This design was run with modified .lib files in place of the original ASAP7 PDK's. Gate delays, capacitances and power were changed (see the excerpt below), so these are not the results of the original ASAP7. The PDK's .lef, .gds and wire RC files are unchanged.

### config.mk
export PLATFORM = asap7
export DESIGN_NAME = bus_transfer_sequencer
export DESIGN_NICKNAME = d
export VERILOG_FILES = /design/src/rtl/bus_transfer_sequencer.sv
export SDC_FILE = /design/constraint.sdc
export NUM_CORES = 1
export LEC_CHECK = 0
export ABC_AREA = 1
export ABC_CLOCK_PERIOD_IN_PS = 120
export BUFFER_PORTS_ARGS = -buffer_cell BUFx3_ASAP7_75t_R
export CAP_MARGIN = 20
export CORE_ASPECT_RATIO = 1.75
export CORE_MARGIN = 1
export CORE_UTILIZATION = 45
export CORNER = TC
export CTS_CLUSTER_DIAMETER = 40
export DETAILED_ROUTE_END_ITERATION = 8
export PLACE_DENSITY = 0.78
export SLEW_MARGIN = 20
export SYNTH_ARGS = -nofsm -noshare
export SYNTH_HDL_FRONTEND = slang
export SYNTH_SLANG_ARGS = --single-unit
export TC_NLDM_LIB_FILES = /design/modified/asap7sc7p5t_AO_RVT_TT_nldm_211120.lib /design/modified/asap7sc7p5t_INVBUF_RVT_TT_nldm_220122.lib /design/modified/asap7sc7p5t_OA_RVT_TT_nldm_211120.lib /design/modified/asap7sc7p5t_SIMPLE_RVT_TT_nldm_211120.lib /design/modified/asap7sc7p5t_SEQ_RVT_TT_nldm_220123.lib
### constraint.sdc
# times in ps, capacitances in fF
create_clock -name clock -period 120 [get_ports clock]
set_clock_uncertainty 5 [all_clocks]
set_input_delay 24 -clock clock [delete_from_list [all_inputs] [get_ports clock]]
set_output_delay 24 -clock clock [all_outputs]
set_load 10 [all_outputs]
### src/rtl/bus_transfer_sequencer.sv
// Register-transfer sequencer: drives the shared bus select and the register load enables
// for MOVE / ALU / ALU_WIDE requests accepted one at a time over valid/ready.
module bus_transfer_sequencer #(
    parameter int CODE_ZHIGH = 18,
    parameter int CODE_ZLOW  = 19,
    parameter int SRC_MAX    = 23,
    parameter int OP_W       = 5
) (
    input  logic            clock,
    input  logic            clear,
    input  logic            req_valid,
    output logic            req_ready,
    input  logic [1:0]      req_kind,
    input  logic [4:0]      req_src_a,
    input  logic [4:0]      req_src_b,
    input  logic [4:0]      req_dst,
    input  logic [OP_W-1:0] req_op,
    output logic [4:0]      bus_code,
    output logic [15:0]     reg_in,
    output logic            hi_in,
    output logic            lo_in,
    output logic            pc_in,
    output logic            mdr_in,
    output logic            y_in,
    output logic            z_in,
    output logic [OP_W-1:0] alu_op,
    output logic            done,
    output logic            error
);

    localparam logic [4:0] L_ZHIGH   = 5'(CODE_ZHIGH);
    localparam logic [4:0] L_ZLOW    = 5'(CODE_ZLOW);
    localparam logic [4:0] L_SRC_MAX = 5'(SRC_MAX);
    localparam logic [1:0] K_MOVE = 2'd0;
    localparam logic [1:0] K_WIDE = 2'd2;
    localparam logic [1:0] K_ILL  = 2'd3;

    typedef enum logic [2:0] {
        S_IDLE, S_MOVE, S_T_A, S_T_B, S_T_ZL, S_T_LO, S_T_HI, S_ERR
    } state_t;

    state_t          r_state, w_next;
    logic [1:0]      r_kind;
    logic [4:0]      r_src_a, r_src_b, r_dst;
    logic [OP_W-1:0] r_op;

    logic w_accept, w_dst_ok, w_illegal, w_dst_load;

    assign w_accept = req_valid && (r_state == S_IDLE);
    assign w_dst_ok = (req_dst <= 5'd17) || (req_dst == 5'd20) || (req_dst == 5'd21);
    // Legality is judged on the live request only at accept; afterwards only latched fields matter.
    assign w_illegal = (req_kind == K_ILL)
                    || (req_src_a > L_SRC_MAX)
                    || ((req_kind != K_MOVE) && (req_src_b > L_SRC_MAX))
                    || ((req_kind != K_WIDE) && !w_dst_ok);

    always_ff @(posedge clock) begin
        if (clear) begin
            r_state <= S_IDLE;
            r_kind  <= '0;
            r_src_a <= '0;
            r_src_b <= '0;
            r_dst   <= '0;
            r_op    <= '0;
        end else begin
            r_state <= w_next;
            if (w_accept) begin
                r_kind  <= req_kind;
                r_src_a <= req_src_a;
                r_src_b <= req_src_b;
                r_dst   <= req_dst;
                r_op    <= req_op;
            end
        end
    end

    always_comb begin
        w_next = r_state;
        case (r_state)
            S_IDLE: begin
                if (req_valid) begin
                    if (w_illegal)             w_next = S_ERR;
                    else if (req_kind == K_MOVE) w_next = S_MOVE;
                    else                       w_next = S_T_A;
                end
            end
            S_T_A:  w_next = S_T_B;
            S_T_B:  w_next = (r_kind == K_WIDE) ? S_T_LO : S_T_ZL;
            S_T_LO: w_next = S_T_HI;
            default: w_next = S_IDLE;
        endcase
    end

    always_comb begin
        req_ready  = (r_state == S_IDLE);
        bus_code   = '0;
        reg_in     = '0;
        hi_in      = 1'b0;
        lo_in      = 1'b0;
        pc_in      = 1'b0;
        mdr_in     = 1'b0;
        y_in       = 1'b0;
        z_in       = 1'b0;
        alu_op     = '0;
        done       = 1'b0;
        error      = 1'b0;
        w_dst_load = 1'b0;
        case (r_state)
            S_MOVE: begin
                bus_code   = r_src_a;
                w_dst_load = 1'b1;
                done       = 1'b1;
            end
            S_T_A: begin
                bus_code = r_src_a;
                y_in     = 1'b1;
            end
            S_T_B: begin
                bus_code = r_src_b;
                z_in     = 1'b1;
                alu_op   = r_op;
            end
            S_T_ZL: begin
                bus_code   = L_ZLOW;
                w_dst_load = 1'b1;
                done       = 1'b1;
            end
            S_T_LO: begin
                bus_code = L_ZLOW;
                lo_in    = 1'b1;
            end
            S_T_HI: begin
                bus_code = L_ZHIGH;
                hi_in    = 1'b1;
                done     = 1'b1;
            end
            S_ERR:   error = 1'b1;
            default: ;
        endcase
        // Destination decode; r_dst was range-checked at accept so exactly one enable fires.
        if (w_dst_load) begin
            if (r_dst < 5'd16) begin
                reg_in[r_dst[3:0]] = 1'b1;
            end else begin
                case (r_dst)
                    5'd16:   hi_in  = 1'b1;
                    5'd17:   lo_in  = 1'b1;
                    5'd20:   pc_in  = 1'b1;
                    5'd21:   mdr_in = 1'b1;
                    default: ;
                endcase
            end
        end
    end

endmodule

### asap7_excerpts/config.mk
# Excerpt of asap7/config.mk
# A value set with ?= is a default, which the design's own settings replace.
export DONT_USE_CELLS          = *x1p*_ASAP7* *xp*_ASAP7*
export DONT_USE_CELLS          += SDF* ICG*
export IO_PLACER_H             ?= M4
export IO_PLACER_V             ?= M5
export PLACE_DENSITY ?= 0.60
export MIN_ROUTING_LAYER       ?= M2
export MIN_CLK_ROUTING_LAYER   ?= M4
export MAX_ROUTING_LAYER       ?= M7
### asap7_excerpts/tech.lef
# Excerpt of asap7/lef/asap7_tech_1x_201209.lef
LAYER M1
  TYPE ROUTING ;
  DIRECTION VERTICAL ;
  PITCH 0.036 ;
  WIDTH 0.018 ;
END M1
LAYER M2
  TYPE ROUTING ;
  DIRECTION HORIZONTAL ;
  WIDTH 0.018 ;
  PITCH 0.045 0.036 ;
END M2
LAYER M3
  TYPE ROUTING ;
  DIRECTION VERTICAL ;
  PITCH 0.036 ;
  WIDTH 0.018 ;
END M3
LAYER M4
  TYPE ROUTING ;
  DIRECTION HORIZONTAL ;
  PITCH 0.048 ;
  WIDTH 0.024 ;
END M4
LAYER M5
  TYPE ROUTING ;
  DIRECTION VERTICAL ;
  PITCH 0.048 ;
  WIDTH 0.024 ;
END M5
LAYER M6
  TYPE ROUTING ;
  DIRECTION HORIZONTAL ;
  PITCH 0.064 ;
  WIDTH 0.032 ;
END M6
LAYER M7
  TYPE ROUTING ;
  DIRECTION VERTICAL ;
  PITCH 0.064 ;
  WIDTH 0.032 ;
  TYPE ROUTING ;
  DIRECTION VERTICAL ;
END M7
# Excerpt of asap7/lef/asap7sc7p5t_28_R_1x_220121a.lef
SITE asap7sc7p5t
  CLASS CORE ;
  SIZE 0.054 BY 0.270 ;
END asap7sc7p5t
### asap7_excerpts/setRC.tcl
# Excerpt of asap7/setRC.tcl
# kohm/um and fF/um, for estimates until the routed wires are extracted.
set_layer_rc -layer M2 -resistance 4.62311E-02 -capacitance 1.84542E-01
set_layer_rc -layer M3 -resistance 3.63251E-02 -capacitance 1.53955E-01
set_layer_rc -layer M4 -resistance 2.03083E-02 -capacitance 1.89434E-01
set_layer_rc -layer M5 -resistance 1.93005E-02 -capacitance 1.71593E-01
set_layer_rc -layer M6 -resistance 1.18619E-02 -capacitance 1.76146E-01
set_layer_rc -layer M7 -resistance 1.25311E-02 -capacitance 1.47030E-01
set_wire_rc -signal -resistance 3.23151E-02 -capacitance 1.73323E-01
set_wire_rc -clock -resistance 5.13971E-02 -capacitance 1.44549E-01
### asap7_excerpts/modified/cells.lib
/* modified .lib (not the original values) */
/* Excerpt of the modified library that the flow read. It holds, for a selection of cell families,
   the type with the most instances after synthesis (run 1). Some cells of the worst setup path
   after layout (run 1) are included. Delay tables are given for some arcs of that path, cut to the
   rows and columns near its slews and loads. Further tables are examples, with their first few
   index points only. All files have the units and conditions of the first. Everything else is left
   out. */
/* /design/modified/asap7sc7p5t_AO_RVT_TT_nldm_211120.lib (modified) */
library (asap7sc7p5t_AO_RVT_TT_nldm_211120) {
  delay_model : table_lookup;
  capacitive_load_unit (1,ff);
  leakage_power_unit : "1pW";
  time_unit : "1ps";
  voltage_unit : "1V";
  nom_voltage : 0.7;
  lu_table_template (delay_template_7x7_x1) {
    variable_1 : input_net_transition;
    variable_2 : total_output_net_capacitance;
  }
  power_lut_template (power_template_7x7_x1) {
    variable_1 : input_transition_time;
    variable_2 : total_output_net_capacitance;
  }
  cell (AOI21x1_ASAP7_75t_R) {
    area : 0.11664;
    leakage_power () {
      value : 77.445;
    }
    pin (Y) {
      direction : output;
      function : "(!A1 * !B) + (!A2 * !B)";
      timing () {
        related_pin : "A2";
        timing_sense : negative_unate;
        timing_type : combinational;
        cell_rise (delay_template_7x7_x1) {
          index_1 ("10, 20");
          index_2 ("0.72, 1.44, 2.88, 5.76");
          values ( \
            "6.97482, 8.69322, 12.058, 18.7675", \
            "8.46978, 10.3018, 13.6903, 20.3968" \
          );
        }
      }
      internal_power () {
        related_pin : "B";
        when : "(!A1 * !A2)";
        rise_power (power_template_7x7_x1) {
          index_1 ("5, 10, 20");
          index_2 ("0.36, 0.72, 1.44");
          values ( \
            "0.240974, 0.244724, 0.249299", \
            "0.235516, 0.24018, 0.244399", \
            "0.235267, 0.23521, 0.236673" \
          );
        }
      }
    }
    pin (A1) {
      direction : input;
      capacitance : 1.22377;
    }
    pin (A2) {
      direction : input;
      capacitance : 1.05962;
    }
    pin (B) {
      direction : input;
      capacitance : 1.24781;
    }
  }
}
/* /design/modified/asap7sc7p5t_INVBUF_RVT_TT_nldm_220122.lib (modified) */
library (asap7sc7p5t_INVBUF_RVT_TT_nldm_211120) {
  lu_table_template (delay_template_7x7_x1) {
    variable_1 : input_net_transition;
    variable_2 : total_output_net_capacitance;
  }
  cell (BUFx2_ASAP7_75t_R) {
    area : 0.0729;
    leakage_power () {
      value : 73.67;
    }
    pin (Y) {
      direction : output;
      function : "A";
    }
    pin (A) {
      direction : input;
      capacitance : 0.518251;
    }
  }
  cell (BUFx6f_ASAP7_75t_R) {
    area : 0.1458;
    pin (Y) {
      direction : output;
      function : "A";
      timing () {
        related_pin : "A";
        timing_sense : positive_unate;
        timing_type : combinational;
        cell_fall (delay_template_7x7_x1) {
          index_1 ("5, 10, 20, 40");
          index_2 ("2.88, 5.76, 11.52");
          values ( \
            "10.7819, 12.3109, 14.8676", \
            "12.0263, 13.5566, 16.1184", \
            "14.4571, 15.9657, 18.5278", \
            "18.5461, 20.1296, 22.7807" \
          );
        }
      }
    }
    pin (A) {
      direction : input;
      capacitance : 1.16678;
    }
  }
  cell (INVx1_ASAP7_75t_R) {
    area : 0.04374;
    leakage_power () {
      value : 41.9502;
    }
    pin (Y) {
      direction : output;
      function : "!A";
    }
    pin (A) {
      direction : input;
      capacitance : 0.669522;
    }
  }
  cell (INVx3_ASAP7_75t_R) {
    area : 0.0729;
    pin (Y) {
      direction : output;
      function : "!A";
      timing () {
        related_pin : "A";
        timing_sense : negative_unate;
        timing_type : combinational;
        cell_fall (delay_template_7x7_x1) {
          index_1 ("5, 10, 20, 40");
          index_2 ("1.44, 2.88");
          values ( \
            "4.17061, 5.48246", \
            "5.33741, 6.92687", \
            "6.96044, 9.11987", \
            "9.04833, 12.0533" \
          );
        }
      }
    }
    pin (A) {
      direction : input;
      capacitance : 1.90821;
    }
  }
}
/* /design/modified/asap7sc7p5t_SIMPLE_RVT_TT_nldm_211120.lib (modified) */
library (asap7sc7p5t_SIMPLE_RVT_TT_nldm_211120) {
  lu_table_template (delay_template_7x7_x1) {
    variable_1 : input_net_transition;
    variable_2 : total_output_net_capacitance;
  }
  power_lut_template (power_template_7x7_x1) {
    variable_1 : input_transition_time;
    variable_2 : total_output_net_capacitance;
  }
  cell (AND3x2_ASAP7_75t_R) {
    area : 0.10206;
    leakage_power () {
      value : 75.147;
    }
    pin (Y) {
      direction : output;
      function : "(A * B * C)";
    }
    pin (A) {
      direction : input;
      capacitance : 0.578649;
    }
    pin (B) {
      direction : input;
      capacitance : 0.539789;
    }
    pin (C) {
      direction : input;
      capacitance : 0.572432;
    }
  }
  cell (AND3x4_ASAP7_75t_R) {
    area : 0.20412;
    pin (Y) {
      direction : output;
      function : "(A * B * C)";
      timing () {
        related_pin : "A";
        timing_sense : positive_unate;
        timing_type : combinational;
        cell_fall (delay_template_7x7_x1) {
          index_1 ("5, 10");
          index_2 ("2.88, 5.76, 11.52");
          values ( \
            "14.8051, 16.9684, 20.543", \
            "15.8353, 17.9987, 21.5749" \
          );
        }
      }
    }
    pin (A) {
      direction : input;
      capacitance : 0.975013;
    }
    pin (B) {
      direction : input;
      capacitance : 0.933786;
    }
    pin (C) {
      direction : input;
      capacitance : 0.965095;
    }
  }
  cell (NAND2x1_ASAP7_75t_R) {
    area : 0.08748;
    leakage_power () {
      value : 48.3548;
    }
    pin (Y) {
      direction : output;
      function : "(!A) + (!B)";
      timing () {
        related_pin : "A";
        timing_sense : negative_unate;
        timing_type : combinational;
        cell_rise (delay_template_7x7_x1) {
          index_1 ("5, 10, 20");
          index_2 ("0.72, 1.44, 2.88");
          values ( \
            "8.50922, 10.9399, 15.6807", \
            "9.91585, 12.4263, 17.1513", \
            "12.9156, 15.3787, 20.1622" \
          );
        }
      }
    }
    pin (A) {
      direction : input;
      capacitance : 0.990183;
    }
    pin (B) {
      direction : input;
      capacitance : 0.990331;
    }
  }
  cell (NOR2x1_ASAP7_75t_R) {
    area : 0.08748;
    leakage_power () {
      value : 41.852;
    }
    pin (Y) {
      direction : output;
      function : "(!A * !B)";
      internal_power () {
        related_pin : "B";
        rise_power (power_template_7x7_x1) {
          index_1 ("5, 10, 20");
          index_2 ("0.72, 1.44, 2.88");
          values ( \
            "0.159657, 0.162786, 0.165034", \
            "0.154595, 0.15941, 0.160745", \
            "0.151119, 0.153685, 0.156535" \
          );
        }
      }
    }
    pin (A) {
      direction : input;
      capacitance : 0.881197;
    }
    pin (B) {
      direction : input;
      capacitance : 0.895118;
    }
  }
  cell (NOR2x2_ASAP7_75t_R) {
    area : 0.1458;
    pin (Y) {
      direction : output;
      function : "(!A * !B)";
      timing () {
        related_pin : "B";
        timing_sense : negative_unate;
        timing_type : combinational;
        cell_rise (delay_template_7x7_x1) {
          index_1 ("5, 10");
          index_2 ("2.88, 5.76, 11.52");
          values ( \
            "5.73786, 8.67602, 14.4189", \
            "6.56543, 9.5113, 15.2647" \
          );
        }
      }
    }
    pin (A) {
      direction : input;
      capacitance : 1.6991;
    }
    pin (B) {
      direction : input;
      capacitance : 1.80473;
    }
  }
}
/* /design/modified/asap7sc7p5t_SEQ_RVT_TT_nldm_220123.lib (modified) */
library (asap7sc7p5t_SEQ_RVT_TT_nldm_220123) {
  lu_table_template (delay_template_7x7) {
    variable_1 : input_net_transition;
    variable_2 : total_output_net_capacitance;
  }
  power_lut_template (passive_power_template_7x1) {
    variable_1 : input_transition_time;
  }
  cell (DFFHQNx1_ASAP7_75t_R) {
    area : 0.2916;
    leakage_power () {
      value : 117.166;
    }
    pin (QN) {
      direction : output;
      function : "IQN";
      timing () {
        related_pin : "CLK";
        timing_sense : non_unate;
        timing_type : rising_edge;
        cell_fall (delay_template_7x7) {
          index_1 ("10, 20, 40");
          index_2 ("1.44, 2.88, 5.76");
          values ( \
            "30.8962, 35.803, 43.1348", \
            "32.8272, 37.733, 45.0666", \
            "36.1487, 41.0534, 48.3883" \
          );
        }
      }
    }
    pin (CLK) {
      direction : input;
      capacitance : 0.526957;
      internal_power () {
        when : "(!D * !QN)";
        fall_power (passive_power_template_7x1) {
          index_1 ("5, 10");
          values ( \
            "0.418901, 0.416396" \
          );
        }
      }
    }
    pin (D) {
      direction : input;
      capacitance : 0.620292;
    }
    ff (IQN,IQNN) {
      clocked_on : "CLK";
      next_state : "!D";
    }
  }
}
(results with the modified .lib)
======== Word level (Yosys, flattened, before mapping) ========
Cells that the tools add are included.
storage, ports and cells
  register bits ........................... 25
  input bits .............................. 25
  output and inout bits ................... 35
  logic and storage cells ................. 76
cells by class
  $lt $le $gt $ge ......................... 6
  equality and inequality tests ........... 17
  muxes and demuxes ....................... 30
  reductions and logical operators ........ 17
operators with widths
  operator                                                           count
  2-to-1 mux 16 bit                                                  2
  == test 5 bit, second input constant                               6
  2-to-1 mux 1 bit                                                   21
  one-hot mux 5 bit (4 select lines)                                 1
  == test 3 bit, second input constant                               4
  one-hot mux 3 bit (4 select lines)                                 1
  greater-than comparator 5 bit, second input constant               2
  == test 3 x 2 -> 1 bit, second input constant                      2
  2-to-1 mux 3 bit                                                   2
  OR reduction 2 bit                                                 3
  <= comparator 5 bit, second input constant                         1
  logical OR 1 bit                                                   5
  less-than comparator 4 x 5 -> 1 bit, second input constant         1
  less-than comparator 5 bit, second input constant                  1
  2-to-1 mux 5 bit                                                   1
  demux 1 bit (select 4 bit)                                         1
  == test 2 bit, second input constant                               2
  greater-or-equal comparator 4 x 1 -> 1 bit, second input constant  1
  logical AND 1 bit                                                  4
  inequality test 2 bit, second input constant                       2
  == test 3 x 1 -> 1 bit, second input constant                      1
  logical NOT 3 bit                                                  1
  OR reduction 3 bit                                                 1
  logical NOT 2 bit                                                  1
  3 further kinds                                                    3

======== Depth between registers and ports, before layout ========
Gate-level depths: netlist (run 1).
  depth after elaboration ................. 9
  mapped depth ............................ 8
  depth with buffers taken out ............ 7

======== Worst setup path after synthesis (run 1) ========
OpenSTA, ideal clock, no wires.
  path type ............................... reg-to-output
  from .................................... register r_state[2]
  to ...................................... output port bus_code[1]
  data arrival time ....................... 148.5 ps
  data required time ...................... 91.0 ps
  setup slack ............................. -57.5 ps
  cell stages (with the launch flop) ...... 8
  path buffers ............................ 1
  cell sequence ........................... DFFHQNx1 -> BUFx12f -> NAND2x2 -> NOR2x1 -> NOR2x2 -> NOR2x1 -> NOR2x1 -> INVx1
on the way
  cells in the longest elaborated chain, start to end .. 3
  elaborated cells on any way between the ends .. 9
  those cells by class .................... 6 x eq/ne; 1 x mux; 2 x reduce/logical
ends and longest elaborated chain
  element                                               line  text
  start: declaration                                    42    state_t r_state, w_next;
  start signal: assignment                              66    r_state <= w_next;
  == test 3 x 1 -> 1 bit, or another cell as far along  108   case (r_state)
  OR reduction 2 bit (no source line)                   n/a
  one-hot mux 5 bit (4 select lines) (*)                108
  end: declaration                                      18    output logic [4:0] bus_code,
Mark *: on every way between the ends. The rest lies on a longest branch, timed or not.

======== Worst setup path in the final report (run 1) ========
  from .................................... register r_state[0]
  to ...................................... output port lo_in
on the way
  cells in the longest elaborated chain, start to end .. 5
  elaborated cells on any way between the ends .. 9
  those cells by class .................... 3 x eq/ne; 5 x mux; 1 x reduce/logical
ends and longest elaborated chain
  element               line  text
  == test 3 bit         108
  2-to-1 mux 1 bit      108
  2-to-1 mux 1 bit      145   case (r_dst)
  2-to-1 mux 1 bit      142   if (r_dst < 5'd16) begin
  2-to-1 mux 1 bit (*)  141   if (w_dst_load) begin
  end: declaration      21    output logic lo_in,
Marks and branches as above.

======== The excerpt's cells in the synthesized netlist (run 1) ========
cells by type
  library cell                   count  area of all instances (um2)
  NOR2x1                         34     2.974
  AOI21x1                        26     3.033
  DFFHQNx1                       25     7.290
  NAND2x1                        23     2.012
  INVx1                          21     0.919
  AND3x2                         11     1.123
  NOR2x2                         6      0.875
  BUFx2                          6      0.437
  BUFx6f                         4      0.583
  AND3x4                         3      0.612
  INVx3                          2      0.146
  types not in the excerpt (11)  61     6.488
  all cells                      222    26.492

======== Slew, load and delay along the final worst setup path (run 1) ========
With extracted wires. A load is pins plus wire; the timer also models wire resistance, so a delay can differ from the table's value at that load.
launch
  path type ............................... reg-to-output
  clock arrival at the launching flip-flop .. 34.0 ps
arcs
  library cell  arc      edges       wire delay to the input (ps)  input slew (ps)  fanout  load capacitance (fF)  arc delay (ps)  output arrival (ps)
  DFFHQNx1      CLK->QN  rise->fall  0.0                           30.3             2       2.54                   38.2            72.2
  BUFx6f        A->Y     fall->fall  0.1                           19.6             5       6.33                   15.8            88.1
  AND3x4        A->Y     fall->fall  0.6                           8.8              1       2.00                   14.9            103.6
  NOR2x2        B->Y     fall->rise  0.2                           6.7              4       8.82                   11.5            115.3
  NOR2x2        B->Y     rise->fall  0.7                           23.1             6       7.09                   11.6            127.6
  AOI21x1       A2->Y    fall->rise  0.6                           16.3             1       2.08                   11.1            139.3
  INVx3         A->Y     rise->fall  0.2                           15.4             1       1.27                   6.0             145.5
  BUFx6f        A->Y     fall->fall  0.1                           5.8              1       10.49                  13.9            159.5
end of the path
  data arrival time ....................... 160.8 ps
  data required time ...................... 91.0 ps
  setup slack ............................. -69.8 ps

(results with the modified .lib)
==> impl_metrics.yaml, run 1 <==
clocking:
  cts_root_buf: "BUFx2"
  cts_buffers: 3
  clk_pin_slew_ps: 31
  cts_tree: "built"
  numClockSinks: 25
  clockBufferDepth: 2
  clk_latency_ps: 35
  cts.htree.levels: 1
global_routing:
  globalRoute.busiestLayer: "M3"
  m2_usage_pct: 15.3
  grt_pass1_vias: 2311
  m4_usage_pct: 1.44
  grt_usage_pct: 8.46
  grtUsagem3_pct: 20.3
  grt_pass1_wl_um: 1030
  overflow: 0
  grt_max_degree: 22
sta:
  max_freq_ghz: 5.27
  tightest_slew_ps: 42.7
  relSlewSlack_pct: 86.6
  fin_ws_ps: -69.8
  setup_viol: 60
  hold_viol: 0
  rsz0062_at_grt: "true"
  fin_tns_setup_ps: -3283
  min_period_over_period_pct: 158
  drv_slew: 0
  layout_min_cycle_time_ps: 190
critical_path:
  path_class: "reg2out"
  worstRegToRegCells: 9
  end_kind: "primary output"
  crit_path_start: "r_state[0]"
  rr_endpoint: "r_dst[2]"
  worstPathRequired_ps: 91
  cp-start-kind: "flip-flop"
  arrival_ps: 161
  rrSetupSlack_ps: -45
  r2r_start: "r_state[1]"
  critPathMaxFanout: 6
route:
  wl_m4_um: 39
  m2_length_um: 191
  wl_um: 648
  firstDrtPassIters: 2
  wl_m3_um: 386
  wl_per_cell_um: 1.58
  avgViaCountPerCell: 5.48
  dr_total_vias: 2245
  drc: 0
  initialDrtViolationCount: 13
  drtAntennaViolNets: 0
logic_synthesis:
  avgSynthCellArea_sq_um: 0.119
  syn_inst: 222
  ys.warnings.count: 1
  synth_cell_types: 22
  ys_seq_area_share_pct: 27.5
  yosys_register_bits: 25
  syn-cell-area_sq_um: 26.5
  syn-num-nets: 247
power:
  leakagePower_uw: 0.0313
  p_switching_uw: 773
  p_seq_share_pct: 19.2
  combPwrFrac_pct: 73.2
  vdd_ir_drop_max_mv: 17.6
  intPower_uw: 733
  clkPwrFrac_pct: 7.6
  total_power_uw: 1510
  powerDensity_mw_per_mm2: 33200
  sw_frac_of_total_pct: 51.3
placement:
  hpwl_um: 449
  place_congestion: 0.510
  dp_slack_ps: -32.5
  io_buffers: 59
  place_area_sq_um: 36.8
die:
  num_io_pins: 60
  start_util_pct: 46.3
  die-area_sq_um: 94.8
  chipHeight_um: 12.2
  core_sq_um: 57.2
  fp.dieW_um: 7.80
  rows: 37
min_path:
  hold_end: "r_kind[1]"
  hp-start: "req_kind[1]"
  hp-class: "in2reg"
  hold-path-cell-count: 3
status:
  run_status: "finished with violations"
  violations: "negative setup slack"
cells_and_area:
  nNetsFinal: 362
  final_core_util_pct: 79.4
  antennaDiodeCount: 0
  stdcell_area_sq_um: 45.4
  drive_gt1_share_pct: 53.9
  area_growth_syn_to_layout_pct: 71.4
job:
  cap_violations: 0
==> cell usage after synthesis <==
library cell,count,area [sq um]
NOR2x1,34,2.97
AOI21x1,26,3.03
AO21x1,25,2.19
DFFHQNx1,25,7.29
NAND2x1,23,2.01
INVx1,21,0.919
AND3x2,11,1.12
AND3x1,10,0.875
AND2x2,7,0.612
BUFx2,6,0.437
INVx2,6,0.350
NOR2x2,6,0.875
BUFx6f,4,0.583
NOR3x1,4,0.642
AND3x4,3,0.612
BUFx12f,3,0.787
INVx3,2,0.146
NAND2x2,2,0.292
AND2x4,1,0.146
AO22x1,1,0.131
AOI211x1,1,0.175
NAND3x2,1,0.292
==> power by group through the flow <==
stage | clock network (uW) | logic [uW] | registers [uW]
2_1_floorplan | 0 | 726 | 285
3_3_place_gp | 0 | 909 | 293
3_5_place_dp | 0 | 913 | 295
4_1_cts | 115 | 1070 | 286
5_1_grt | 122 | 1140 | 292
6_report | 114 | 1100 | 289
==> logic make-up (layout without fill, tap and decap cells) <==
family                 Yosys count  in the layout  synth area share [%]
and+or+nand+nor                102            102                  39.5
AOI/OAI and AO/OA               53             53                  20.9
buffers and inverters           42            156                  12.2
DFF                             25             25                  27.5
==> worst max path at each step <==
| stage | to | slack [ps] | depth (start not counted) |
|---|---|---|---|
| 6_report | lo_in | -70 | 7 |
| 5_1_grt | bus_code[3] | -77 | 8 |
| 4_1_cts | bus_code[3] | -69 | 8 |
| 3_5_place_dp | bus_code[4] | -33 | 8 |
| 3_3_place_gp | bus_code[4] | -31 | 8 |
| 2_1_floorplan | reg_in[5] | -30 | 6 |
==> flip-flops by register name, indices dropped and copies added (netlist names) <==
| name | flops |
|---|---|
| r_dst | 5 |
| r_op | 5 |
| r_src_a | 5 |
| r_src_b | 5 |
| r_state | 3 |
| r_kind | 2 |
==> placed cells by master (no fill, tap or decap), types with 2 or more instances in the layout <==
master	n
BUFx2	24
AND3x4	16
DFFHQNx1	24
INVx3	6
NAND2x2	2
AOI21x1	26
BUFx6f	32
AND2x2	2
INVx1	19
BUFx12f	20
NAND2x1	23
INVx4	3
NOR3x1	4
AO21x1	24
AND2x4	5
NOR2x2	15
NOR2x1	25
AND3x1	8
BUFx3	49
==> area by class of cell <==
type | count | area, sq um
Clock buffer | 4 | 0.321
Inverter | 29 | 1.59
Multi-Input combinational cell | 155 | 18.2
Sequential cell | 25 | 7.30
Fill cell | 249 | 11.8
Timing Repair Buffer | 123 | 15.8
Tap cell | 74 | 2.16
==> per-stage QoR <==
stage                     hold WS, ps  cells
after floorplan                  26.1    222
after global placement           32.2    377
after detailed placement         32.5    377
after CTS                        1.11    408
after global routing            0.174    410
final                            1.40    410
==> repair_timing <==
item | in CTS | in global routing
endpoints found under the hold margin | 20 | 0
cloned | 2 | 0
pin swaps | 10 | 4
gates resized for setup | 107 | 17
setup buffers | 5 | 5
endpoints found under the setup margin | 60 | 60
hold buffers | 21 | 0
==> routing by layer <==
layer | up-vias | share of wire [%]
M1 | 934 | -
M2 | 1174 | 29
M3 | 101 | 60
M4 | 36 | 6.0
M5 | 0 | 4.6
M6 | 0 | 0
M7 | - | 0
==> worst max-delay path, stage by stage, from the launching register on <==
cell	delay, ps
DFFHQNx1	38
BUFx6f	16
AND3x4	15
NOR2x2	11
NOR2x2	12
AOI21x1	11
INVx3	6
BUFx6f	14
Power figures use the tool's default switching activity.
==> inputs of run 2 (changes only) <==
==> constraint.sdc (replaced) <==
# times in ps, capacitances in fF
create_clock -name clock -period 120 [get_ports clock]
set_clock_uncertainty 5 [all_clocks]
set_input_delay 24 -clock clock [delete_from_list [all_inputs] [get_ports clock]]
set_output_delay 24 -clock clock [all_outputs]
set_load 5 [all_outputs]
(results with the modified .lib)
==> impl_metrics.yaml, run 2 (synthesized netlist as in run 1, its figures left out) <==
power:
  intPower_uw: 729
  combPwrFrac_pct: 71.7
  clkPwrFrac_pct: 7.9
  p_switching_uw: 674
  powerDensity_mw_per_mm2: 32500
  p_seq_share_pct: 20.3
  leakagePower_uw: 0.0274
  vdd_ir_drop_max_mv: 21.0
  sw_frac_of_total_pct: 48.1
placement:
  place_congestion: 0.501
  hpwl_um: 445
  io_buffers: 59
route:
  dr_total_vias: 2234
  wl_um: 599
  avgViaCountPerCell: 5.45
  drc: 0
  wl_per_cell_um: 1.46
  drtAntennaViolNets: 0
  firstDrtPassIters: 2
  initialDrtViolationCount: 11
cells_and_area:
  layout_commonest_cell: "BUFx6f"
  drive_gt1_share_pct: 52.4
  final_core_util_pct: 75.4
  area_growth_syn_to_layout_pct: 62.7
  nNetsFinal: 362
  antennaDiodeCount: 0
  layout_common_cells: "BUFx6f (52), BUFx3 (47), NOR2x1 (31)"
sta:
  min_period_over_period_pct: 156
  holdWs_ps: 1.74
  layout_min_cycle_time_ps: 187
  fin_tns_setup_ps: -2925
  setup_viol: 60
  rsz0062_at_grt: "true"
  max_freq_ghz: 5.35
  relSlewSlack_pct: 87.1
  hold_viol: 0
  fin_ws_ps: -66.8
  drv_slew: 0
  tightest_slew_ps: 41.2
global_routing:
  grt_pass1_vias: 2287
  grt_usage_pct: 7.89
  overflow: 0
  grt_pass1_wl_um: 975
  grt_max_degree: 22
critical_path:
  path_class: "reg2out"
  cp-start-kind: "flip-flop"
  critPathMaxFanout: 5
  arrival_ps: 158
  worstPathRequired_ps: 91
  end_kind: "primary output"
die:
  fp.dieW_um: 7.80
  core_sq_um: 57.2
  die-area_sq_um: 94.8
  chipHeight_um: 12.2
  rows: 37
  num_io_pins: 60
  start_util_pct: 46.3
clocking:
  clk_latency_ps: 34
  cts_tree: "built"
  cts.htree.levels: 1
  clk_pin_slew_ps: 30
  numClockSinks: 25
  cts_buffers: 3
  cts_root_buf: "BUFx2"
  clockBufferDepth: 2
status:
  violations: "negative setup slack"
  run_status: "finished with violations"
job:
  cap_violations: 0
min_path:
  hp-class: "in2reg"
## run 2: changes by cell type in the layout (fill, tap and decap cells not counted), moves of 2 or more
cell     previous run  this run
BUFx6f             32        52
BUFx12f            20         3
INVx4               3         0
INVx2               1         8
INVx3               6         2
NOR2x2             15         9
BUFx3              49        47
NOR2x1             25        31
## run 2: worst max-delay path: stages (launching register included)
cell      delay [ps]
DFFHQNx1          43
BUFx6f            17
NAND2x2           12
NOR2x2             7
NOR2x2             9
NOR2x1             7
AOI21x1            9
INVx2              6
BUFx6f            12
## run 2: path summary, 6_finish.rpt
kind / start / to / slack, ps / cells past startpoint
min reg2reg: r_src_b[1] / r_src_b[1] / 32 / 2
min: req_kind[1] / r_kind[1] / 2 / 3
max reg2reg: r_state[2] / r_state[0] / -34 / 8
max: r_state[2] / bus_code[3] / -67 / 8
## run 2: per-layer routing
layer  global-route usage [%]  vias to the layer above  routed length, um
M2                       13.3                     1152                178
M5                       3.50                        0                 35
M3                       18.8                      106                342
M4                       2.07                       42                 44
M7                          0                        -                  0
M6                          0                        0                  0
M1                          -                      934                  -
## run 2: timing repair
item,CTS,global route
cloned,0,2
setup buffers,6,7
pin swaps,14,32
endpoints found under the setup margin,60,60
hold buffers,21,0
hold endpoints to repair,20,0
resized for setup,67,16
## run 2: power groups by stage
| stage | Clock, uW | Sequential [uW] | Combinational [uW] |
|---|---|---|---|
| 2_1_floorplan | 0 | 283 | 645 |
| 3_3_place_gp | 0 | 291 | 800 |
| 3_5_place_dp | 0 | 293 | 803 |
| 4_1_cts | 112 | 285 | 943 |
| 5_1_grt | 119 | 288 | 1050 |
| 6_report | 111 | 285 | 1010 |
## run 2: stage by stage
stage / worst slack [ps] / total power, uW / instances / instance area [sq um]
after floorplan: -20.3 / 927 / 222 / 28.2
after global placement: -30.3 / 1090 / 372 / 36.9
after detailed placement: -30.7 / 1100 / 372 / 36.9
after CTS: -65.9 / 1340 / 403 / 41.9
after global routing: -72.6 / 1450 / 410 / 43.1
final: -66.8 / 1400 / 410 / 43.1
## run 2: area by class of cell
type                            count  area [sq um]
Multi-Input combinational cell    155          17.9
Fill cell                         283          14.1
Timing Repair Buffer              123          14.0
Tap cell                           74          2.16
Clock buffer                        4         0.321
Inverter                           29          1.44
Sequential cell                    25          7.29
==> inputs of run 3 (changes only) <==
--- a/config.mk
+++ b/config.mk
@@ -15,7 +15,9 @@
 export CORNER = TC
 export CTS_CLUSTER_DIAMETER = 40
 export DETAILED_ROUTE_END_ITERATION = 8
+export GPL_TIMING_DRIVEN = 0
 export PLACE_DENSITY = 0.78
+export RECOVER_POWER = 100
 export SLEW_MARGIN = 20
 export SYNTH_ARGS = -nofsm -noshare
 export SYNTH_HDL_FRONTEND = slang
(results with the modified .lib)
==> impl_metrics.yaml, run 3 (synthesized netlist as in run 1, its figures left out) <==
critical_path:
  worstRegToRegCells: 10
  critPathMaxFanout: 6
  path_class: "reg2out"
  end_kind: "primary output"
  arrival_ps: 164
  cp-start-kind: "flip-flop"
  worstPathRequired_ps: 91
placement:
  place_congestion: 0.491
  place_area_sq_um: 35.5
  io_buffers: 58
  hpwl_um: 427
die:
  core_sq_um: 57.2
  num_io_pins: 60
  fp.dieW_um: 7.80
  start_util_pct: 46.3
  chipHeight_um: 12.2
  die-area_sq_um: 94.8
  rows: 37
job:
  cap_violations: 0
status:
  run_status: "finished with violations"
  violations: "negative setup slack"
route:
  wl_um: 600
  wl_per_cell_um: 1.47
  drtAntennaViolNets: 0
  initialDrtViolationCount: 11
  firstDrtPassIters: 3
  avgViaCountPerCell: 5.33
  dr_total_vias: 2168
  drc: 0
sta:
  tightest_slew_ps: 48.5
  rsz0062_at_grt: "true"
  setup_viol: 60
  fin_ws_ps: -73.3
  relSlewSlack_pct: 84.9
  hold_viol: 0
  layout_min_cycle_time_ps: 193
  max_freq_ghz: 5.17
  drv_slew: 0
  min_period_over_period_pct: 161
power:
  leakagePower_uw: 0.0271
  vdd_ir_drop_max_mv: 19.2
  powerDensity_mw_per_mm2: 33900
  total_power_uw: 1460
clocking:
  cts.htree.levels: 1
  clockBufferDepth: 2
  clk_latency_ps: 35
  cts_buffers: 3
  cts_root_buf: "BUFx2"
  cts_tree: "built"
  numClockSinks: 25
  clk_pin_slew_ps: 31
cells_and_area:
  layout_common_cells: "BUFx6f (52), BUFx3 (35), BUFx2 (31), NOR2x1 (31), AOI21x1 (26)"
  final_core_util_pct: 75.1
  stdcell_area_sq_um: 43.0
  layout_commonest_cell: "BUFx6f"
  nNetsFinal: 359
  area_growth_syn_to_layout_pct: 62.2
  antennaDiodeCount: 0
  drive_gt1_share_pct: 51.7
global_routing:
  overflow: 0
  grt_pass1_vias: 2285
  grt_max_degree: 14
  grt_usage_pct: 8.36
  grt_pass1_wl_um: 1010
min_path:
  hp-class: "in2reg"
  hold-path-cell-count: 3
[run 3: per-stage QoR]
step           hold slack, ps  setup WS, ps  setup TNS, ps  instances
2_1_floorplan            26.1         -20.3           -554        222
3_3_place_gp             32.2         -36.0          -1095        354
3_5_place_dp             32.5         -36.6          -1126        354
4_1_cts                  1.30         -72.5          -3208        404
5_1_grt                  1.10         -79.1          -3652        407
6_report                 2.38         -73.3          -3323        407
[run 3: what timing repair did]
item                       4_1_cts  5_1_grt
resized for setup               84       11
hold buffers                    22        0
cloned                           2        1
setup buffers                   22        6
pin swaps                       26        7
hold endpoints to repair        21        0
setup endpoints to repair       57       60
[run 3: critical path: stages (launching register included)]
cell      delay (ps)
DFFHQNx1          34
BUFx12            18
INVx4              8
AND3x4            16
NOR2x2            10
NOR2x2            11
AND3x4            17
BUFx6f            12
[run 3: layer usage]
| metal | global-route usage, % | vias up | wire length (um) |
|---|---|---|---|
| M1 | - | 928 | - |
| M2 | 14.7 | 1107 | 190 |
| M3 | 19.9 | 92 | 345 |
| M4 | 1.62 | 41 | 30 |
| M5 | 3.72 | 0 | 34 |
| M6 | 0 | 0 | 0 |
| M7 | 0 | - | 0 |
[run 3: report_power, final]
part	internal, uW	switching [uW]	total [uW]
combinational	494	572	1070
clock	34.8	80.6	115
sequential	241	34.4	275
total	769	687	1460
[run 3: final cells by class]
type	count	area, sq um
plain buffers	13	1.75
clock buffers	4	0.321
fillers	297	14.2
inverters	29	1.49
multi-input cells	155	17.8
flip-flops and latches	25	7.29
well taps	74	2.16
repair buffers	107	12.2
[run 3: final timing paths]
path                                 start    endpoint  slack [ps]
worst max register to register  r_state[2]     r_op[0]         -44
worst max-delay path            r_state[2]   reg_in[7]         -73
worst min register to register  r_src_b[1]  r_src_b[1]          32
worst min-delay path                 clear    r_dst[2]           2
